## config.mk

```make
export PLATFORM = asap7
export DESIGN_NAME = cp0_unit
export DESIGN_NICKNAME = d
export VERILOG_FILES = /design/src/rtl/cp0_unit.sv
export SDC_FILE = /design/constraint.sdc
export NUM_CORES = 1
export LEC_CHECK = 0
export BUFFER_PORTS_ARGS = -buffer_cell BUFx2_ASAP7_75t_R
export CELL_PAD_IN_SITES_DETAIL_PLACEMENT = 0
export CELL_PAD_IN_SITES_GLOBAL_PLACEMENT = 1
export CORE_MARGIN = 1.5
export CORE_UTILIZATION = 43
export CORNER = TC
export CTS_BUF_LIST = BUFx4_ASAP7_75t_R BUFx8_ASAP7_75t_R
export CTS_CLUSTER_SIZE = 28
export DETAILED_ROUTE_END_ITERATION = 10
export PLACE_DENSITY_LB_ADDON = 0.05
export SKIP_CTS_REPAIR_TIMING = 1
export SYNTH_ARGS = -nofsm -noshare
export SYNTH_HDL_FRONTEND = slang
export SYNTH_SLANG_ARGS = --single-unit
```

## constraint.sdc

```tcl
# times in ps, capacitances in fF
create_clock -name clk -period 452 [get_ports clk]
set_input_delay 22.6 -clock clk [delete_from_list [all_inputs] [get_ports clk]]
set_output_delay 22.6 -clock clk [all_outputs]
set_load 2 [all_outputs]
```

## src/rtl/cp0_unit.sv

```systemverilog
// cp0_unit: MIPS coprocessor 0 for the 5-stage pipeline.
// Holds SR, Cause, EPC and PRId. It serves mfc0/mtc0 from the M stage and
// arbitrates hardware interrupts against M-stage exceptions. It also answers
// the D-stage eret handshake through EXLClr and the (bypassed) EPC output.
module cp0_unit #(
  parameter logic [31:0] PRID = 32'h1606_1001
) (
  input  logic        clk,
  input  logic        reset,
  input  logic [4:0]  A1,
  input  logic [4:0]  A2,
  input  logic [31:0] DIn,
  input  logic        We,
  input  logic [31:0] PC_M,
  input  logic        Valid_M,
  input  logic        BD_M,
  input  logic [4:0]  ExcCode_M,
  input  logic [5:0]  HWInt,
  input  logic        EXLClr,
  output logic        IntReq,
  output logic [31:0] EPC,
  output logic [31:0] DOut,
  output logic        EXL
);

  localparam logic [4:0] IDX_SR    = 5'd12;
  localparam logic [4:0] IDX_CAUSE = 5'd13;
  localparam logic [4:0] IDX_EPC   = 5'd14;
  localparam logic [4:0] IDX_PRID  = 5'd15;

  // SR fields
  logic [5:0]  im_reg, im_next;
  logic        exl_reg, exl_next;
  logic        ie_reg, ie_next;
  // Cause fields
  logic        bd_reg, bd_next;
  logic [5:0]  ip_reg, ip_next;
  logic [4:0]  exc_reg, exc_next;
  // EPC is always word aligned, so only the word address is stored
  logic [29:0] epc_reg, epc_next;

  logic [5:0]  int_pend;
  logic        int_req;
  logic        exc_req;
  logic        take_req;
  logic [29:0] pc_word;
  logic        unused_pc_bits;

  // The byte offset of the M-stage PC never reaches EPC
  assign pc_word        = PC_M[31:2];
  assign unused_pc_bits = ^PC_M[1:0];

  // A hardware line is pending only when its IM bit unmasks it
  genvar gi;
  generate
    for (gi = 0; gi < 6; gi++) begin : g_pend
      assign int_pend[gi] = HWInt[gi] & im_reg[gi];
    end
  endgenerate

  // Gating by Valid_M defers a request across bubbles instead of losing it,
  // because nothing is latched until a real instruction reaches M.
  assign int_req  = (|int_pend) & ie_reg & ~exl_reg & Valid_M;
  assign exc_req  = (ExcCode_M != 5'd0) & ~exl_reg & Valid_M;
  assign take_req = int_req | exc_req;

  assign IntReq = take_req;
  assign EXL    = exl_reg;

  // EPC forwards an mtc0 EPC in M, so a D-stage eret needs no stall
  always_comb begin
    EPC = {epc_reg, 2'b00};
    if (We && (A2 == IDX_EPC)) begin
      EPC = {DIn[31:2], 2'b00};
    end
  end

  // mfc0 read mux from the registered state only (no bypass)
  always_comb begin
    DOut = 32'd0;
    case (A1)
      IDX_SR:    DOut = {16'd0, im_reg, 8'd0, exl_reg, ie_reg};
      IDX_CAUSE: DOut = {bd_reg, 15'd0, ip_reg, 3'd0, exc_reg, 2'b00};
      IDX_EPC:   DOut = {epc_reg, 2'b00};
      IDX_PRID:  DOut = PRID;
      default:   DOut = 32'd0;
    endcase
  end

  // Next-state logic: taking an exception overrides any mtc0 in the same
  // cycle; otherwise mtc0 applies first and eret then wins on EXL.
  always_comb begin
    im_next  = im_reg;
    exl_next = exl_reg;
    ie_next  = ie_reg;
    bd_next  = bd_reg;
    ip_next  = HWInt;
    exc_next = exc_reg;
    epc_next = epc_reg;
    if (take_req) begin
      exl_next = 1'b1;
      exc_next = int_req ? 5'd0 : ExcCode_M;
      bd_next  = BD_M;
      // Word arithmetic is the same as subtracting 4 modulo 2^32
      epc_next = BD_M ? (pc_word - 30'd1) : pc_word;
    end else begin
      if (We) begin
        case (A2)
          IDX_SR: begin
            im_next  = DIn[15:10];
            exl_next = DIn[1];
            ie_next  = DIn[0];
          end
          IDX_EPC: epc_next = DIn[31:2];
          default: ;
        endcase
      end
      if (EXLClr) begin
        exl_next = 1'b0;
      end
    end
  end

  // State registers with asynchronous active-low clear
  always_ff @(posedge clk or negedge reset) begin
    if (!reset) begin
      im_reg  <= 6'd0;
      exl_reg <= 1'b0;
      ie_reg  <= 1'b0;
      bd_reg  <= 1'b0;
      ip_reg  <= 6'd0;
      exc_reg <= 5'd0;
      epc_reg <= 30'd0;
    end else begin
      im_reg  <= im_next;
      exl_reg <= exl_next;
      ie_reg  <= ie_next;
      bd_reg  <= bd_next;
      ip_reg  <= ip_next;
      exc_reg <= exc_next;
      epc_reg <= epc_next;
    end
  end

endmodule

```

==> results of run 1 <==
power breakdown:
group          internal, mW  switching (mW)  leakage (nW)
sequential            0.160          0.0248          9.12
clock                0.0292          0.0429         0.989
combinational         0.111           0.102          44.6
total                 0.300           0.170          54.7
area by class of cell:
class	instances	area (um^2)
fillers	763	52.0
well taps	82	2.39
clock inverters	2	0.146
inverters	36	1.57
clock buffers	6	0.685
multi-input cells	309	32.9
flip-flops and latches	50	19.0
repair buffers	199	14.6
tie cells	52	2.27
logic make-up after synthesis:
| group | Yosys count | share of synthesized area, % |
|---|---|---|
| DFF | 50 | 33.9 |
| AOI/OAI and AO/OA | 100 | 20.2 |
| xor gates and xnor gates | 27 | 7.96 |
| buffers and inverters | 66 | 7.07 |
| other | 2 | 0.157 |
| and+or+nand+nor | 182 | 30.7 |
metrics by stage:
step | cell area [um^2] | hold WS (ps) | instances | power, mW | setup WS, ps
floorplan | 58.1 | 1.44 | 477 | 0.332 | 180
global placement | 69.6 | 31.3 | 686 | 0.395 | 110
detailed placement | 69.6 | 31.3 | 686 | 0.396 | 111
CTS | 70.5 | -37.8 | 694 | 0.467 | 41.6
global route | 73.5 | -0.264 | 736 | 0.488 | 25.6
finish | 73.5 | -0.0292 | 736 | 0.470 | 40.9
path summary, 6_finish.rpt:
path / from / endpoint / cells past startpoint
setup / recovery: EXL / IntReq / 6
hold / removal: reset / epc_reg[22] / 1
setup reg to reg: EXL / epc_reg[29] / 6
hold reg to reg: im_reg[0] / im_reg[0] / 1
max in group asynchronous: reset / epc_reg[9] / 1
min in group clk: BD_M / bd_reg / 3
synth_stat cells:
library cell	number
NAND2x1	17
AO32x1	2
XNOR2x2	14
OAI21x1	8
AND2x2	13
OA21x2	25
OA22x2	2
OR2x2	19
OR2x4	1
AND3x1	5
BUFx2	25
OR3x1	32
OA31x2	1
BUFx6f	2
AOI21x1	8
AND4x1	23
NOR2x1	29
AO21x1	32
XNOR2x1	8
OR5x1	9
AO22x1	3
BUFx3	3
TIEHIx1	1
OA222x2	5
XOR2x2	5
OAI22x1	7
OR4x1	31
AOI22x1	3
OR5x2	2
TIELOx1	1
DFFASRHQNx1	50
NAND3x1	1
INVx1	36
AO31x2	1
OA211x2	3
per-layer routing:
metal,track usage [%],routed length (um)
M2,21.1,619
M3,16.7,727
M4,2.58,146
M5,3.80,107
M6,0,0
M7,0,0
==> out/results.ini, run 1 <==
[sta]
period_minus_slack_ps=411
final.setup.tns_ps=0
holdWs_ps=-0.0292
max_slew.worst_pin.slew_ps=239
fmax_ghz=2.43
rsz0062_at_grt=no
post-route-period-util_pct=91.0
hold_viol=1
relSlewSlack_pct=25.3
finalMaxSlewViolations=0
setup_viol=0
finClkSkew_ps=5.41

[global_routing]
first_global_vias=4535
track_usage_pct=8.99
grt_pass1_wl_um=2420
grt_max_degree=51
grt_overflow=0

[floorplanning]
core-area_um2=126
die-width_um=14.4
dieArea_um2=207
chipHeight_um=14.4
fp-row-count=41
ios=157
start_util_pct=44.5

[layout]
largest_reg_flops=30
syn_to_final_growth_pct=31.6
final_cell_mix=BUFx2, DFFASRHQNx1, TIEHIx1
final_util_pct=58.6
fin_nets=744
layout_commonest_cell=BUFx2
antenna_cells=0
drive_above_1_share_pct=45.6

[worst_setup_path]
critPathTopFamily=buffers and inverters
path_buf_inv=2
critPathMaxFanout=20
crit_slowest_cell=INVx1
critPathCaptureType=primary output
worstPathArrival_ps=389
crit_type=flip-flop to primary output
worstPathCellList=AND2x2 > NAND2x1 > AO31x2 > AND2x2 > INVx1 > BUFx2
slowest_delay_ps=78
ff2ff_setup_slack_ps=117
required_ps=429
path_common_cell=AND2x2
start_kind=flip-flop

[cts]
clock_path_buffers=2
numCtsBuffers=5
cts_tree=built
insertion_delay_ps=60
path_clk_slew_ps=31
htreeDepth=2
clockRootBuffer=BUFx4
cts.sinks=50

[logic_synthesis]
seq_area_frac_synth_pct=33.9
yosys-top-cells-area=DFFASRHQNx1, OR4x1, AO21x1
syn_area_um2=55.9
syn_area_per_cell_um2=0.131
yosys.area.top_type_share_pct=33.9
yosys_warnings=1
yosysTopAreaCell=DFFASRHQNx1
ys_seq_elements=50
synth.distinct_cells=35
syn_inst=427

[routing]
drtIter0Drc=109
remaining_drc_errors=0
postRouteAntennaNets=0
first_pass_iters=2
avgViaCountPerCell=6.85
wl_per_cell_um=2.18
drt-total-wl_um=1600
vias=5038

[hold_path]
hold_path.class=input pin to asynchronous set/reset pin

[outcome]
violations=hold timing
outcome=complete, but fails checks

[placement]
io_buffers=152
globalplace.congestion=0.585
post-dp-hpwl_um=1250

[power_and_ir_drop]
ir_drop_v=0.00206
p_leak_nw=54.7
power_per_cell_area_nw_per_um2=6390

[job]
max_cap_viol_count=0

(Power assumes the default switching activity.)
==> inputs of run 2 (changes only) <==
--- a/config.mk
+++ b/config.mk
@@ -14,6 +14,8 @@
 export CTS_BUF_LIST = BUFx4_ASAP7_75t_R BUFx8_ASAP7_75t_R
 export CTS_CLUSTER_SIZE = 28
 export DETAILED_ROUTE_END_ITERATION = 10
+export GPL_ROUTABILITY_DRIVEN = 0
+export GPL_TIMING_DRIVEN = 0
 export PLACE_DENSITY_LB_ADDON = 0.05
 export SKIP_CTS_REPAIR_TIMING = 1
 export SYNTH_ARGS = -nofsm -noshare
==> run 2 against run 1 <==
- the run now ends clean
- worst hold slack better by 0.086 ps
- utilization is 2.2 points higher
- global-route usage is 0.28 points higher
- clock-buffer cell count is 1 lower
- clock power is 3.5% higher
- first-iteration DRC count is 26% lower
- die area stayed put
- critical endpoint unchanged
==> out/results.ini, run 2 (same netlist as run 1, synthesis figures left out) <==
[outcome]
outcome=complete, no violations

[routing]
postRouteAntennaNets=0
drtIter0Drc=81
wl_per_cell_um=2.17
vias=5326
first_pass_iters=3
wl_m4_um=183
m3_length_um=783
drt-total-wl_um=1680
remaining_drc_errors=0
avgViaCountPerCell=6.89
m2_length_um=602

[global_routing]
grt_pass1_wl_um=2480
track_usage_pct=9.27
first_global_vias=4692
grt_max_degree=51
grt_overflow=0

[power_and_ir_drop]
power_per_cell_area_nw_per_um2=6270
p_leak_nw=58.6
ir_drop_v=0.00275

[placement]
dpl_cell_area_um2=71.5
pre_cts_slack_ps=150
io_buffers=152
post-dp-hpwl_um=1350

[cts]
clockRootBuffer=BUFx4
cts.sinks=50
numCtsBuffers=5
path_clk_slew_ps=32
clock_path_buffers=2
htreeDepth=2
insertion_delay_ps=60
cts_tree=built

[sta]
finalMaxSlewViolations=0
post-route-period-util_pct=82.0
relSlewSlack_pct=27.2
period_minus_slack_ps=370
fmax_ghz=2.70
final.setup.tns_ps=0
worst_slack_ps=81.6
rsz0062_at_grt=no
max_slew.worst_pin.slew_ps=233
setup_viol=0
hold_viol=0
finClkSkew_ps=4.57

[worst_setup_path]
start_kind=flip-flop
critPathCaptureType=primary output
critPathMaxFanout=10
required_ps=429
crit_slowest_cell=DFFASRHQNx1
worstPathCellList=AND2x2 > NAND2x1 > AO31x2 > AND2x2 > INVx1 > BUFx3 > BUFx2
path_common_cell=AND2x2
worstPathArrival_ps=348
slowest_delay_ps=71
crit_type=flip-flop to primary output

[layout]
syn_to_final_growth_pct=36.6
layout_commonest_cell=BUFx2
final_cell_mix=BUFx2, DFFASRHQNx1, TIEHIx1
largest_reg_flops=30
final_util_pct=60.8
fin_nets=781
fin_area_um2=76.3
antenna_cells=0
drive_above_1_share_pct=48.5

[floorplanning]
dieArea_um2=207
core-area_um2=126
fp-row-count=41
die-width_um=14.4
chipHeight_um=14.4
start_util_pct=44.5
ios=157

[job]
max_cap_viol_count=0

[hold_path]
hold_path.class=input pin to asynchronous set/reset pin

## run 2: cell count changes in the layout (fill, tap and decap cells not counted), sizes merged
cell	change
BUF	+36
INV	+1
## run 2: power by group
group          switching [mW]  internal, mW
clock                  0.0493        0.0252
combinational           0.104         0.115
sequential             0.0255         0.160
total                   0.179         0.300
## run 2: final cells by class
cell class / instances / area [um^2]
plain buffers: 30 / 2.38
clock buffers: 5 / 0.510
clock inverters: 3 / 0.350
fillers: 758 / 49.2
inverters: 36 / 1.57
multi-input cells: 309 / 32.9
flip-flops and latches: 50 / 19.0
well taps: 82 / 2.39
tie cells: 52 / 2.27
repair buffers: 206 / 15.0
## run 2: worst paths after layout
| kind | startpoint | end | slack [ps] | cells after the start |
|---|---|---|---|---|
| worst min-delay path | reset | epc_reg[22] | 0.06 | 1 |
| max in group asynchronous | reset | im_reg[1] | 406 | 1 |
| min in group clk | DIn[10] | im_reg[0] | 3 | 4 |
| worst min register to register | im_reg[0] | im_reg[0] | 64 | 1 |
| worst max register to register | EXL | epc_reg[28] | 142 | 7 |
| worst max-delay path | EXL | IntReq | 82 | 7 |
## run 2: worst max-delay path, delay by kind of cell, from the launching register on
| family | cells | cell delay, ps |
|---|---|---|
| buf+inv | 3 | 97 |
| simple gates | 3 | 77 |
| flops | 1 | 71 |
| compound gates | 1 | 37 |
## run 2: per-stage QoR
stage / hold slack (ps) / total power, mW / std cells
6_report: 0.0564 / 0.479 / 773
5_1_grt: 1.67 / 0.496 / 773
4_1_cts: -38.7 / 0.472 / 719
3_5_place_dp: 31.7 / 0.401 / 711
3_3_place_gp: 31.3 / 0.399 / 711
2_1_floorplan: 1.44 / 0.332 / 477
## run 2: per-layer routing
layer / vias up / track usage, %
M6: 0 / 0
M1: 1997 / -
M7: - / 0
M4: 90 / 3.04
M2: 2847 / 20.6
M5: 2 / 3.84
M3: 390 / 18.0
==> inputs of run 3 (changes only) <==
--- a/config.mk
+++ b/config.mk
@@ -9,7 +9,7 @@
 export CELL_PAD_IN_SITES_DETAIL_PLACEMENT = 0
 export CELL_PAD_IN_SITES_GLOBAL_PLACEMENT = 1
 export CORE_MARGIN = 1.5
-export CORE_UTILIZATION = 43
+export CORE_UTILIZATION = 40
 export CORNER = TC
 export CTS_BUF_LIST = BUFx4_ASAP7_75t_R BUFx8_ASAP7_75t_R
 export CTS_CLUSTER_SIZE = 28
==> constraint.sdc (replaced) <==
# times in ps, capacitances in fF
create_clock -name clk -period 350 [get_ports clk]
set_input_delay 17.5 -clock clk [delete_from_list [all_inputs] [get_ports clk]]
set_output_delay 17.5 -clock clk [all_outputs]
set_load 2 [all_outputs]
==> run 3 against run 2 <==
- the flow now finishes with violations (hold timing)
- worst setup slack worse by 69 ps
- first-iteration DRC count up 26%
- cell count up 1.4%
- flip-flop and latch count unchanged
- wire length increased by 3.8%
- clock power is 19% higher
==> out/results.ini, run 3 (same netlist as run 1, synthesis figures left out) <==
[outcome]
outcome=complete, but fails checks
violations=hold timing

[sta]
hold_viol=5
post-route-period-util_pct=96.3
setup_viol=0
finClkSkew_ps=4.53
period_minus_slack_ps=337
holdWs_ps=-5.11
fmax_ghz=2.97
final.setup.tns_ps=0
max_slew.worst_pin.slew_ps=232
rsz0062_at_grt=no
finalMaxSlewViolations=0
relSlewSlack_pct=27.6

[cts]
numCtsBuffers=5
path_clk_slew_ps=30
htreeDepth=2
clockRootBuffer=BUFx4
cts_tree=built
cts.sinks=50
insertion_delay_ps=60
clock_path_buffers=2

[global_routing]
track_usage_pct=9.26
grt_max_degree=51
grt_pass1_wl_um=2540
grt_overflow=0
first_global_vias=4889

[worst_setup_path]
timing.rr.end=epc_reg[19]
r2r-start=EXL
worstPathCellList=AND2x4 > NAND2x1 > AO31x2 > AND2x2 > INVx2 > BUFx6f > BUFx2
worstPathArrival_ps=320
critPathCaptureType=primary output
crit_type=flip-flop to primary output
ff2ff_setup_slack_ps=43
r2r_cells=7
required_ps=333
slowest_delay_ps=73
crit_slowest_cell=DFFASRHQNx1
critPathMaxFanout=10
start_kind=flip-flop

[floorplanning]
fp-row-count=43
die-width_um=14.8
core-area_um2=137
chipHeight_um=14.8
dieArea_um2=220
start_util_pct=40.9
ios=157

[layout]
syn_to_final_growth_pct=37.8
seq_area_um2=19.0
fin_nets=788
stdcell_count=784
final_cell_mix=BUFx2, DFFASRHQNx1, TIEHIx1
antenna_cells=0
drive_above_1_share_pct=49.1
multi_input_area_um2=32.9
fillers=826
largest_reg_flops=30
layout_commonest_cell=BUFx2

[hold_path]
hold_path.class=input pin to asynchronous set/reset pin

[routing]
postRouteAntennaNets=0
vias=5326
wl_per_cell_um=2.22
remaining_drc_errors=0
first_pass_iters=3
drt-total-wl_um=1740
drtIter0Drc=102
avgViaCountPerCell=6.79

[placement]
io_buffers=152
dp.cells=715
post-dp-hpwl_um=1370

[power_and_ir_drop]
ir_drop_v=0.00262
p_leak_nw=59.1
power.total_mw=0.616
power_per_cell_area_nw_per_um2=8000

[job]
max_cap_viol_count=0

run 3: cell type report:
cell class | count | area share (%)
Tap cell | 86 | 3.26
Clock buffer | 5 | 0.663
Timing Repair Buffer | 213 | 20.2
Multi-Input combinational cell | 309 | 42.8
Tie cell | 52 | 2.95
Buffer | 30 | 3.16
Clock inverter | 3 | 0.322
Inverter | 36 | 2.06
Sequential cell | 50 | 24.6
run 3: metrics by stage:
| step | area [um^2] | setup WS [ps] | util [%] |
|---|---|---|---|
| after global routing | 77.0 | 0.111 | 56.3 |
| after detailed placement | 71.6 | 48.0 | 52.4 |
| after floorplan | 58.1 | 78.4 | - |
| final | 77.0 | 12.9 | 56.3 |
| after global placement | 71.6 | 49.1 | 52.4 |
| after CTS | 72.4 | -18.8 | 53.0 |
run 3: where the power goes:
| group | switching (mW) | leakage [nW] | internal [mW] | total, mW |
|---|---|---|---|---|
| clock network | 0.0584 | 0.878 | 0.0301 | 0.0885 |
| logic | 0.136 | 49.1 | 0.152 | 0.287 |
| registers | 0.0332 | 9.12 | 0.207 | 0.240 |
| total | 0.227 | 59.1 | 0.389 | 0.616 |
run 3: how the worst max path moves through the flow:
stage / cells past startpoint / slack (ps) / endpoint / from
3_5_place_dp: 7 / 48 / epc_reg[19] / EXL
6_report: 7 / 13 / IntReq / EXL
3_3_place_gp: 7 / 49 / epc_reg[22] / EXL
5_1_grt: 7 / 0.1 / IntReq / EXL
2_1_floorplan: 7 / 78 / epc_reg[19] / EXL
4_1_cts: 7 / -19 / IntReq / EXL
run 3: worst max-delay path, delay by kind of cell, from the launching register on:
kind            cells  cell delay, ps
compound gates      1              37
flops               1              73
buf+inv             3              72
simple gates        3              72
run 3: metal layers:
metal	GRT usage (%)	up-vias	routed length (um)	share of wire, %
M7	0	-	0	0
M4	2.80	94	192	11
M6	0	0	0	0
M5	3.53	0	103	5.9
M1	-	2007	-	-
M3	18.2	378	815	47
M2	20.8	2847	627	36
